`src/rtl/alu_seq.sv`:
```
// alu_seq: multi-cycle integer ALU (RV32I-style single-cycle ops plus RV32M
// multiply/divide) with valid/ready handshakes on both sides.
// Optional feature macro: ALU_SEQ_FAST_MUL_EN selects a one-cycle
// combinational multiplier instead of the iterative shift-add unit.
module alu_seq #(
    parameter int XLEN = 32,
    localparam int SHW = $clog2(XLEN)
) (
    input  logic            clk,
    input  logic            rstn,
    input  logic            in_valid,
    output logic            in_ready,
    input  logic [4:0]      operator,
    input  logic [XLEN-1:0] operand1,
    input  logic [XLEN-1:0] operand2,
    output logic            out_valid,
    input  logic            out_ready,
    output logic [XLEN-1:0] result,
    output logic            result_is_zero,
    output logic            illegal_op
);

    localparam int CW = SHW + 1;
    localparam int PW = 2 * XLEN;

    localparam logic [XLEN-1:0] ZERO_X = {XLEN{1'b0}};
    localparam logic [XLEN-1:0] ONES_X = {XLEN{1'b1}};
    localparam logic [XLEN-1:0] ONE_X  = {{(XLEN-1){1'b0}}, 1'b1};
    localparam logic [XLEN-1:0] MIN_X  = {1'b1, {(XLEN-1){1'b0}}};
    localparam logic [PW-1:0]   ZERO_P = {PW{1'b0}};
    localparam logic [PW-1:0]   ONE_P  = {{(PW-1){1'b0}}, 1'b1};
    localparam logic [CW-1:0]   ZERO_C = {CW{1'b0}};
    localparam logic [CW-1:0]   ONE_C  = {{(CW-1){1'b0}}, 1'b1};

    localparam logic [4:0] OP_ADD    = 5'd0;
    localparam logic [4:0] OP_SUB    = 5'd1;
    localparam logic [4:0] OP_XOR    = 5'd2;
    localparam logic [4:0] OP_OR     = 5'd3;
    localparam logic [4:0] OP_AND    = 5'd4;
    localparam logic [4:0] OP_SLL    = 5'd5;
    localparam logic [4:0] OP_SRL    = 5'd6;
    localparam logic [4:0] OP_SRA    = 5'd7;
    localparam logic [4:0] OP_SLT    = 5'd8;
    localparam logic [4:0] OP_SLTU   = 5'd9;
    localparam logic [4:0] OP_MUL    = 5'd16;
    localparam logic [4:0] OP_MULH   = 5'd17;
    localparam logic [4:0] OP_MULHSU = 5'd18;
    localparam logic [4:0] OP_DIV    = 5'd20;
    localparam logic [4:0] OP_DIVU   = 5'd21;
    localparam logic [4:0] OP_REM    = 5'd22;

    typedef enum logic [1:0] {
        ST_IDLE = 2'd0,
        ST_MUL  = 2'd1,
        ST_DIV  = 2'd2,
        ST_DONE = 2'd3
    } state_t;

    // Magnitude of a value that is signed when sgn is set.
    function automatic logic [XLEN-1:0] mag(input logic [XLEN-1:0] v, input logic sgn);
        return (sgn && v[XLEN-1]) ? (~v + ONE_X) : v;
    endfunction

    // Two's-complement negation helpers for single and double width.
    function automatic logic [XLEN-1:0] neg_x(input logic [XLEN-1:0] v);
        return ~v + ONE_X;
    endfunction

    function automatic logic [PW-1:0] neg_p(input logic [PW-1:0] v);
        return ~v + ONE_P;
    endfunction

    // Result of the single-cycle group; shifts look at the low SHW bits only.
    function automatic logic [XLEN-1:0] single_op(input logic [4:0] op,
                                                  input logic [XLEN-1:0] a,
                                                  input logic [XLEN-1:0] b);
        logic [SHW-1:0]  sh;
        logic [XLEN-1:0] r;
        sh = b[SHW-1:0];
        case (op)
            OP_ADD:  r = a + b;
            OP_SUB:  r = a - b;
            OP_XOR:  r = a ^ b;
            OP_OR:   r = a | b;
            OP_AND:  r = a & b;
            OP_SLL:  r = a << sh;
            OP_SRL:  r = a >> sh;
            OP_SRA:  r = $signed(a) >>> sh;
            OP_SLT:  r = {{(XLEN-1){1'b0}}, ($signed(a) < $signed(b))};
            OP_SLTU: r = {{(XLEN-1){1'b0}}, (a < b)};
            default: r = ZERO_X;
        endcase
        return r;
    endfunction

    state_t          state_r, state_nx_s;
    logic [4:0]      op_r, op_nx_s;
    logic [CW-1:0]   cnt_r, cnt_nx_s;
    logic            qneg_r, qneg_nx_s;     // negate product / quotient at the end
    logic            rneg_r, rneg_nx_s;     // negate remainder at the end
    logic [PW-1:0]   mcand_r, mcand_nx_s;
    logic [XLEN-1:0] mplier_r, mplier_nx_s;
`ifndef ALU_SEQ_FAST_MUL_EN
    logic [PW-1:0]   prod_r, prod_nx_s;
`endif
    logic [XLEN-1:0] divisor_r, divisor_nx_s;
    logic [XLEN-1:0] quot_r, quot_nx_s;
    logic [XLEN-1:0] rem_r, rem_nx_s;
    logic [XLEN-1:0] result_r, result_nx_s;
    logic            zero_r, zero_nx_s;
    logic            illegal_r, illegal_nx_s;

    logic            accept_s;
    logic            load_s;
    logic            ill_s;
    logic [XLEN-1:0] res_s;
    logic            a_sgn_s, b_sgn_s, d_sgn_s, is_quot_s;
    logic [PW-1:0]   prod_s, prod_fin_s;
    logic [XLEN:0]   div_shift_s, div_diff_s;
    logic            div_ge_s;
    logic [XLEN-1:0] rem_step_s, quot_step_s;

    assign in_ready       = (state_r == ST_IDLE) || ((state_r == ST_DONE) && out_ready);
    assign accept_s       = in_valid && in_ready;
    assign out_valid      = (state_r == ST_DONE);
    assign result         = result_r;
    assign result_is_zero = zero_r;
    assign illegal_op     = illegal_r;

    // Next-state and datapath update for the whole operation sequence.
    always_comb begin
        state_nx_s   = state_r;
        op_nx_s      = op_r;
        cnt_nx_s     = cnt_r;
        qneg_nx_s    = qneg_r;
        rneg_nx_s    = rneg_r;
        mcand_nx_s   = mcand_r;
        mplier_nx_s  = mplier_r;
`ifndef ALU_SEQ_FAST_MUL_EN
        prod_nx_s    = prod_r;
`endif
        divisor_nx_s = divisor_r;
        quot_nx_s    = quot_r;
        rem_nx_s     = rem_r;
        load_s       = 1'b0;
        ill_s        = 1'b0;
        res_s        = ZERO_X;
        prod_s       = ZERO_P;
        prod_fin_s   = ZERO_P;
        div_shift_s  = {1'b0, ZERO_X};
        div_diff_s   = {1'b0, ZERO_X};
        div_ge_s     = 1'b0;
        rem_step_s   = ZERO_X;
        quot_step_s  = ZERO_X;
        a_sgn_s      = (operator == OP_MULH) || (operator == OP_MULHSU);
        b_sgn_s      = (operator == OP_MULH);
        d_sgn_s      = (operator == OP_DIV) || (operator == OP_REM);
        is_quot_s    = (operator == OP_DIV) || (operator == OP_DIVU);

        case (state_r)
            ST_IDLE: begin
                state_nx_s = ST_IDLE;
            end
            ST_MUL: begin
`ifdef ALU_SEQ_FAST_MUL_EN
                prod_s     = mcand_r * {{XLEN{1'b0}}, mplier_r};
                prod_fin_s = qneg_r ? neg_p(prod_s) : prod_s;
                res_s      = (op_r == OP_MUL) ? prod_fin_s[XLEN-1:0] : prod_fin_s[PW-1:XLEN];
                load_s     = 1'b1;
                state_nx_s = ST_DONE;
`else
                prod_s      = prod_r + (mplier_r[0] ? mcand_r : ZERO_P);
                prod_nx_s   = prod_s;
                mcand_nx_s  = {mcand_r[PW-2:0], 1'b0};
                mplier_nx_s = {1'b0, mplier_r[XLEN-1:1]};
                cnt_nx_s    = (cnt_r != ZERO_C) ? (cnt_r - ONE_C) : ZERO_C;
                if (cnt_r <= ONE_C) begin
                    prod_fin_s = qneg_r ? neg_p(prod_s) : prod_s;
                    res_s      = (op_r == OP_MUL) ? prod_fin_s[XLEN-1:0] : prod_fin_s[PW-1:XLEN];
                    load_s     = 1'b1;
                    state_nx_s = ST_DONE;
                end else begin
                    state_nx_s = ST_MUL;
                end
`endif
            end
            ST_DIV: begin
                // Restoring step: shift in the next dividend bit, subtract if it fits.
                div_shift_s = {rem_r, quot_r[XLEN-1]};
                div_diff_s  = div_shift_s - {1'b0, divisor_r};
                div_ge_s    = ~div_diff_s[XLEN];
                rem_step_s  = div_ge_s ? div_diff_s[XLEN-1:0] : div_shift_s[XLEN-1:0];
                quot_step_s = {quot_r[XLEN-2:0], div_ge_s};
                rem_nx_s    = rem_step_s;
                quot_nx_s   = quot_step_s;
                cnt_nx_s    = (cnt_r != ZERO_C) ? (cnt_r - ONE_C) : ZERO_C;
                if (cnt_r <= ONE_C) begin
                    if ((op_r == OP_DIV) || (op_r == OP_DIVU)) begin
                        res_s = qneg_r ? neg_x(quot_step_s) : quot_step_s;
                    end else begin
                        res_s = rneg_r ? neg_x(rem_step_s) : rem_step_s;
                    end
                    load_s     = 1'b1;
                    state_nx_s = ST_DONE;
                end else begin
                    state_nx_s = ST_DIV;
                end
            end
            ST_DONE: begin
                if (out_ready) begin
                    state_nx_s = ST_IDLE;
                end else begin
                    state_nx_s = ST_DONE;
                end
            end
            default: begin
                state_nx_s = ST_IDLE;
            end
        endcase

        // A new accept (only possible in IDLE or DONE) overrides the above.
        if (accept_s) begin
            op_nx_s  = operator;
            cnt_nx_s = CW'(XLEN);
            if (operator[4:2] == 3'b100) begin
                mcand_nx_s  = {{XLEN{1'b0}}, mag(operand1, a_sgn_s)};
                mplier_nx_s = mag(operand2, b_sgn_s);
                qneg_nx_s   = (a_sgn_s & operand1[XLEN-1]) ^ (b_sgn_s & operand2[XLEN-1]);
`ifndef ALU_SEQ_FAST_MUL_EN
                prod_nx_s   = ZERO_P;
`endif
                state_nx_s  = ST_MUL;
            end else if (operator[4:2] == 3'b101) begin
                if (operand2 == ZERO_X) begin
                    res_s      = is_quot_s ? ONES_X : operand1;
                    load_s     = 1'b1;
                    state_nx_s = ST_DONE;
                end else if (d_sgn_s && (operand1 == MIN_X) && (operand2 == ONES_X)) begin
                    res_s      = is_quot_s ? operand1 : ZERO_X;
                    load_s     = 1'b1;
                    state_nx_s = ST_DONE;
                end else begin
                    divisor_nx_s = mag(operand2, d_sgn_s);
                    quot_nx_s    = mag(operand1, d_sgn_s);
                    rem_nx_s     = ZERO_X;
                    qneg_nx_s    = d_sgn_s & (operand1[XLEN-1] ^ operand2[XLEN-1]);
                    rneg_nx_s    = d_sgn_s & operand1[XLEN-1];
                    state_nx_s   = ST_DIV;
                end
            end else if (operator < 5'd10) begin
                res_s      = single_op(operator, operand1, operand2);
                load_s     = 1'b1;
                state_nx_s = ST_DONE;
            end else begin
                res_s      = ZERO_X;
                ill_s      = 1'b1;
                load_s     = 1'b1;
                state_nx_s = ST_DONE;
            end
        end else begin
            op_nx_s = op_nx_s;
        end

        if (load_s) begin
            result_nx_s  = res_s;
            zero_nx_s    = (res_s == ZERO_X);
            illegal_nx_s = ill_s;
        end else begin
            result_nx_s  = result_r;
            zero_nx_s    = zero_r;
            illegal_nx_s = illegal_r;
        end
    end

    // FSM state register.
    always_ff @(posedge clk) begin
        if (!rstn) begin
            state_r <= ST_IDLE;
        end else begin
            state_r <= state_nx_s;
        end
    end

    // Operand, iteration and result registers.
    always_ff @(posedge clk) begin
        if (!rstn) begin
            op_r      <= 5'd0;
            cnt_r     <= ZERO_C;
            qneg_r    <= 1'b0;
            rneg_r    <= 1'b0;
            mcand_r   <= ZERO_P;
            mplier_r  <= ZERO_X;
`ifndef ALU_SEQ_FAST_MUL_EN
            prod_r    <= ZERO_P;
`endif
            divisor_r <= ZERO_X;
            quot_r    <= ZERO_X;
            rem_r     <= ZERO_X;
            result_r  <= ZERO_X;
            zero_r    <= 1'b0;
            illegal_r <= 1'b0;
        end else begin
            op_r      <= op_nx_s;
            cnt_r     <= cnt_nx_s;
            qneg_r    <= qneg_nx_s;
            rneg_r    <= rneg_nx_s;
            mcand_r   <= mcand_nx_s;
            mplier_r  <= mplier_nx_s;
`ifndef ALU_SEQ_FAST_MUL_EN
            prod_r    <= prod_nx_s;
`endif
            divisor_r <= divisor_nx_s;
            quot_r    <= quot_nx_s;
            rem_r     <= rem_nx_s;
            result_r  <= result_nx_s;
            zero_r    <= zero_nx_s;
            illegal_r <= illegal_nx_s;
        end
    end

endmodule
```
`config.mk`:
```
export PLATFORM = ihp-sg13g2
export DESIGN_NAME = alu_seq
export DESIGN_NICKNAME = d
export VERILOG_FILES = /design/src/rtl/alu_seq.sv
export SDC_FILE = /design/constraint.sdc
export NUM_CORES = 2
export LEC_CHECK = 0
export BUFFER_PORTS_ARGS = -buffer_cell sg13g2_buf_2
export CORE_ASPECT_RATIO = 1.5
export CORE_MARGIN = 20
export CORE_UTILIZATION = 56
export CTS_CLUSTER_SIZE = 7
export DETAILED_ROUTE_END_ITERATION = 7
export HOLD_SLACK_MARGIN = 0.08
export PLACE_DENSITY = 0.73
export SYNTH_ARGS = -nofsm -noshare
export SYNTH_HDL_FRONTEND = slang
export SYNTH_SLANG_ARGS = --single-unit
```
`constraint.sdc`:
```
create_clock -name clk -period 6.5 [get_ports clk]
set_input_delay 0.65 -clock clk [delete_from_list [all_inputs] [get_ports clk]]
set_output_delay 0.65 -clock clk [all_outputs]
set_load 0.02 [all_outputs]
```
Word level (Yosys, flattened, before mapping)
Cells that the tools add are included.
W data, S select, Z words.
{"block": "classes", "n_addsub": 10, "n_mul": 0, "bitwise_logic": 19, "div_mod_pow": 0, "order_cmp": 4, "muxes": 71, "reduce_logical": 24, "shifts": 3, "n_eq_ne": 26}
{"op": "$mux W32", "count": 34}
{"op": "$mux W64", "count": 8}
{"op": "$pmux W32 S10", "count": 1}
{"op": "$add A32 B1 Y32 const B", "count": 4}
{"op": "$not A32 Y32", "count": 4}
{"op": "$add A64 B1 Y64 const B", "count": 1}
{"op": "$add A64 B64 Y64", "count": 1}
{"op": "$eq A32 B32 Y1 const B", "count": 2}
{"op": "$logic_not A32 Y1", "count": 2}
{"op": "$lt A32 B32 Y1", "count": 2}
{"op": "$not A64 Y64", "count": 1}
{"op": "$pmux W32 S2", "count": 1}
{"op": "$eq A5 B5 Y1 const B", "count": 8}
{"op": "$sub A33 B32 Y33", "count": 1}
{"op": "$add A32 B32 Y32", "count": 1}
{"op": "$and A32 B32 Y32", "count": 1}
{"op": "$or A32 B32 Y32", "count": 1}
{"op": "$shl A32 B5 Y32", "count": 1}
{"op": "$shr A32 B5 Y32", "count": 1}
{"op": "$sshr A32 B5 Y32", "count": 1}
{"op": "$sub A32 B32 Y32", "count": 1}
{"op": "$xor A32 B32 Y32", "count": 1}
{"op": "$eq A5 B3 Y1 const B", "count": 4}
{"op": "$mux W1", "count": 18}
{"op": "25 further kinds", "count": 57}
{"block": "totals", "wordCells": 172, "latchBits": 0, "ramBits": 0, "in_bits": 73, "romBits": 0, "out_inout_bits": 36, "regBits": 305, "mem_count": 0}

Logic depth before layout (Yosys ltp)
{"block": "depth", "word_depth": 14, "ltp_mapped": 30, "depth_no_buf": 20}

Worst setup path before layout
Ideal clock, no wire load.
{"block": "synth_path", "path_kind": "input port to flip-flop", "from": "input operand1[0]", "to": "register zero_r, in the netlist result_is_zero", "path_stages": 26, "required_time_ps": 6372, "arrival_time_ps": 3657, "setup_ps": 128, "setup_slack_ps": 2715, "n_path_buf": 6, "path_cell_list": "buf_1 > or4_1 > buf_1 > nor4_2 > nand4_1 > buf_1 > nor3_1 > and2_1 > buf_1 > and2_1 > buf_1 > nand4_1 > nor2b_1 > a21oi_1 > a21oi_1 > buf_2 > a221oi_1 > o21ai_1 > nor2_1 > and4_1 > and4_1 > and4_1 > and4_1 > and4_1 > nand4_1 > o21ai_1"}
{"block": "synth_between", "elab_chain_cells": 9, "elab_cells_between_ends": 28, "classes_between": "add/sub (2); order compare (2); eq/ne (1); shift (3); mux (14); bitwise (3); reduce/logical (3)"}
{"element": "start: declaration", "line_no": "14", "text": "input logic [XLEN-1:0] operand1,"}
{"element": "branches (longest 9 deep; another with $sub A32 B32 Y32)"}
{"element": "end signal: assignment", "line_no": "316", "text": "zero_r <= zero_nx_s;"}
{"element": "end: declaration", "line_no": "110", "text": "logic zero_r, zero_nx_s;"}
Several ways; the timed one is not identified.
A chain may end at the register's enable or synchronous reset.

Worst setup path after layout
{"block": "layout_path", "from": "register mplier_r[0]", "to": "register zero_r, in the netlist result_is_zero"}
{"block": "layout_between", "elab_chain_cells": 14}
{"element": "start: declaration", "line_no": "102", "text": "logic [XLEN-1:0] mplier_r, mplier_nx_s;"}
{"element": "start signal: assignment", "line_no": "308", "text": "mplier_r <= mplier_nx_s;"}
{"element": "$mux W64 (*)", "line_no": "172", "text": "prod_s = prod_r + (mplier_r[0] ? mcand_r : ZERO_P);"}
{"element": "$add A64 B64 Y64 (*)", "line_no": "172"}
{"element": "$not A64 Y64", "line_no": "70", "text": "return ~v + ONE_P;"}
{"element": "$add A64 B1 Y64", "line_no": "70"}
{"element": "$mux W64 (*)", "line_no": "178", "text": "prod_fin_s = qneg_r ? neg_p(prod_s) : prod_s;"}
{"element": "$mux W32 (*)", "line_no": "179", "text": "res_s = (op_r == OP_MUL) ? prod_fin_s[XLEN-1:0] : prod_fin_s[PW-1:XLEN];"}
{"element": "$mux W32 (*)", "line_no": "177", "text": "if (cnt_r <= ONE_C) begin"}
{"element": "$pmux W32 S2 (*)", "line_no": "160", "text": "case (state_r)"}
{"element": "$mux W32", "line_no": "238", "text": "end else if (d_sgn_s && (operand1 == MIN_X) && (operand2 == ONES_X)) begin"}
{"element": "$mux W32", "line_no": "234", "text": "if (operand2 == ZERO_X) begin"}
{"element": "$mux W32", "line_no": "233", "text": "end else if (operator[4:2] == 3'b101) begin"}
{"element": "$mux W32", "line_no": "225", "text": "if (operator[4:2] == 3'b100) begin"}
{"element": "$mux W32 (*)", "line_no": "222", "text": "if (accept_s) begin"}
{"element": "$logic_not A32 Y1 (*)", "line_no": "266", "text": "zero_nx_s = (res_s == ZERO_X);"}
Mark *: on every way between the ends. The rest lies on a longest branch, timed or not.

==> parameters.txt <==
Parameter                              Value

Min path
  Hold WC Path Type ... reg -> reg
  Depth of the worst hold-timing path ... 2
  Min-Delay Startpoint ... mplier_r[2]
  Hold Path End ... mplier_r[1]

Clock network
  TritonCTS clock tree ... done
  Clock Path Buffers ... 3
  Hold Buf Count CTS ... 0
  Clock root buffer master ... sg13g2_buf_16
  Source-to-sink clock delay at the later pin of the worst-skew pair ... between 0.2 and 0.3 ns
  Number of levels the H-tree was split into ... 3
  Clk sink count ... just over 300
  Post-CTS Repair Setup Buffers ... 0
  Number of buffers created by CTS ... 53
  Post-cts sizing count ... 0
  Clock transition at the registers of the reported paths ... 0.02 ns

Synth
  Synth top area cells ... sg13g2_dfrbpq_1 20%, sg13g2_o21ai_1 7.9%, sg13g2_nor2_1 7.6%
  Post-synth cell types ... 40
  Share of synthesized area occupied by flip-flops and latches ... roughly a fifth
  Synthesized area ... ~0.073 mm2
  Syn_area_per_cell ... 11.4 um2
  Yosys top cell by area ... sg13g2_dfrbpq_1
  Leading post-synthesis cells by instance count ... 770 x sg13g2_nor2_1, 745 x sg13g2_nand2_1, 710 x sg13g2_buf_1, 636 x sg13g2_o21ai_1, 567 x sg13g2_a21oi_1
  Top cell type's share of synthesized area ... about a fifth
  Main synth FF type ... sg13g2_dfrbpq_1
  Cells after synthesis ... between 6000 and 7000
  Yosys Warn Count ... 1
  #FFs+latches synth ... about 310
  Dominant cell by count in the synthesized netlist ... sg13g2_nor2_1

Power
  Ratio of total power to cell area ... approximately 110 mW/mm2
  VDD IR max ... between 6 and 7 mV
  Static Leakage ... 3590 nW
  Total power of the final layout ... approximately 8.7 mW

Drt
  Total via count in the routed design ... 47700
  First-iteration detailed-routing DRC count ... 5310
  Initial DRT Pass Iterations ... 5
  Ratio of routed vias to standard cells ... roughly 7.3
  Wire length on Metal2 ... a little under 100000 um
  Metal3 WL post-DR ... around 77000 um
  Post-route antenna net violation count ... 0
  Post-DR wirelength/cell ... 33.4 um
  Final wirelength ... 219000 um
  Total DRC errors in the routed layout ... 0
  Metal4 Routed Length ... ~44000 um

STA
  Maximum achievable frequency ... approximately 200 MHz
  RSZ-0062 raised after global routing ... false
  Time the worst path needs with I/O delays and setup ... approximately 5.1 ns
  Final cycle utilization of the critical path ... roughly 79%
  Clock Skew ... between 0.01 and 0.015 ns
  Final setup fails ... 0
  Final Max Slew Viols ... 0
  Worst Max-Slew Pin Slew ... approximately 0.84 ns
  Count of endpoints failing hold in the final timing report ... 0
  Relative slew slack ... about two thirds
  Post-route setup TNS ... 0 ns
  Number of max-fanout violations in the final report ... 0

Critical path
  Critical R2R Launch ... mplier_r[0]
  Most prevalent standard cell on the critical path ... sg13g2_buf_1
  Worst-path fanout max ... 8
  Data required time at the worst endpoint ... about 6.7 ns
  Register-to-Register Path Depth ... 26
  Crit path arrival time ... 5.28 ns
  Setup slack of the worst register-to-register path ... between 1 and 1.5 ns
  Crit Path Category ... reg -> reg
  Standard cell with the maximum stage delay on the critical path ... sg13g2_nor4_1
  Crit end category ... flop
  Crit Reg-Reg Endpoint ... result_is_zero
  Slowest Stage Delay on Critical Path ... roughly 0.54 ns
  Startpoint kind of the worst setup timing path ... flop

Placed design
  Detailed placement HPWL ... between 150000 and 200000 um
  Global placement routability congestion ... just under 0.7
  I/O Buffers ... 108
  Post-placement cell count ... roughly 6500
  Total placed instance area ... ~0.073 mm2

Layout
  Final cell area excluding filler cells ... between 0.07 and 0.08 mm2
  Multi-input logic area ... 0.0494 mm2
  Area Growth Syn to Fin ... 3.45%
  Share of final-layout standard cells stronger than drive strength 1 ... under 10%
  Inserted Diodes ... 0
  Number of non-filler instances in the completed layout ... roughly 6600
  Net count of the finished layout ... 6630
  Final-layout fill cell count ... about 7700
  Area occupied by registers ... between 0.01 and 0.015 mm2

Floorplanning
  Die boundary width ... between 300 and 400 um
  Placeable core region ... about 0.13 mm2
  Initial standard-cell utilization of the core ... 56.5%
  Cell row count ... ~120
  Area of the die ... roughly 0.16 mm2
  Die height ... between 400 and 500 um
  N_taps ... 0
  IO Pins ... ~110

GRT
  Overflow after GRT ... 0
  Vias in the first global route ... 41500
  Number of antenna violations at the first check in global routing ... 0
  Overall Global Routing Usage ... between 10% and 20%
  Global-route wire length before repair ... roughly 320000 um
  Pin count of the biggest net entering global routing ... 9

Run
  Max-cap violation count ... 0

Run status
  Result of the run ... finished, final reports clean
## worst max-delay path by stage
stage | from | slack (ns) | depth (start not counted) | endpoint
floorplan | operand1[0] | 2.71 | 26 | result_is_zero
global placement | operand2[2] | 1.57 | 22 | result_is_zero
detailed placement | operand1[14] | 1.42 | 21 | result_is_zero
CTS | mplier_r[0] | 1.53 | 27 | result_is_zero
global route | mplier_r[0] | 0.99 | 26 | result_is_zero
finish | mplier_r[0] | 1.38 | 26 | result_is_zero
## flip-flops by register name, summed over array words and instances, names as in the netlist, 5 cells and up
| register | cells |
|---|---|
| op_r | 5 |
| quot_r | 32 |
| rem_r | 32 |
| result | 32 |
| prod_r | 64 |
| mcand_r | 64 |
| divisor_r | 32 |
| mplier_r | 32 |
| cnt_r | 6 |
## area by class of cell
type	instances	share of cell area (%)
timing repair buffer	709	7.07
inverter	196	1.42
tie	305	2.93
clock buffer	58	3.45
sequential	305	19.8
multi-input combinational	4987	65.4
## layout by cell type, fill, tap and decap left out, types with 25 or more instances in the layout
cell type,netlist,layout
sg13g2_nand2b_1,136,136
sg13g2_and4_1,25,25
sg13g2_inv_1,195,195
sg13g2_or4_1,27,27
sg13g2_nor4_1,51,51
sg13g2_buf_1,710,600
sg13g2_and3_1,48,48
sg13g2_nor3_1,242,242
sg13g2_tiehi,1,305
sg13g2_nand4_1,110,110
sg13g2_nand3_1,200,200
sg13g2_dfrbpq_1,305,305
sg13g2_xnor2_1,273,273
sg13g2_or3_1,34,34
sg13g2_xor2_1,148,148
sg13g2_buf_16,4,57
sg13g2_a221oi_1,175,175
sg13g2_a22oi_1,122,122
sg13g2_and2_1,168,168
sg13g2_nor2b_1,139,139
sg13g2_nand2_1,745,745
sg13g2_buf_2,107,109
sg13g2_or2_1,71,71
sg13g2_nor2_1,770,770
sg13g2_mux2_1,138,138
sg13g2_a21oi_1,567,567
sg13g2_o21ai_1,636,636
sg13g2_nand3b_1,32,32
sg13g2_a21o_1,77,77
## routing by layer
| layer | GRT usage [%] | vias up | part of all wire, % |
|---|---|---|---|
| Metal1 | - | 21900 | - |
| Metal2 | 43.8 | 21800 | 44 |
| Metal3 | 20.8 | 3829 | 35 |
| Metal4 | 7.21 | 179 | 20 |
| Metal5 | 0.00634 | - | 0.42 |
## through the flow
stage	util, %	setup slack, ns	hold slack [ns]
2_1_floorplan	-	2.71	0.273
3_3_place_gp	56.5	1.57	0.285
3_5_place_dp	56.5	1.42	0.282
4_1_cts	58.5	1.53	0.290
5_1_grt	58.5	0.993	0.306
6_report	58.5	1.38	0.290
## report_power, final
group          internal, mW  total, mW  switching [mW]
registers              2.82       2.99           0.164
logic                  1.25       3.74            2.48
clock network          1.28       1.93           0.646
## worst max-delay path, delay by kind of cell, from the launching register on
family          cells  cell delay (ns)
flops               1             0.21
compound gates      8             1.23
buf+inv             6             1.12
xor+xnor            1             0.11
simple gates       11             2.32
## cell families (layout without fill, tap and decap cells)
logic type / count (synthesis) / in the layout / share of synthesized area [%]
other: 1 / 305 / 0.00993
buffers and inverters: 1092 / 963 / 11.9
and+or+nand+nor: 2826 / 2826 / 33.0
DFF: 305 / 305 / 20.5
muxes: 161 / 161 / 4.63
xor gates and xnor gates: 421 / 421 / 8.36
AOI/OAI and AO/OA: 1579 / 1579 / 21.6
Power figures use the tool's default switching activity.
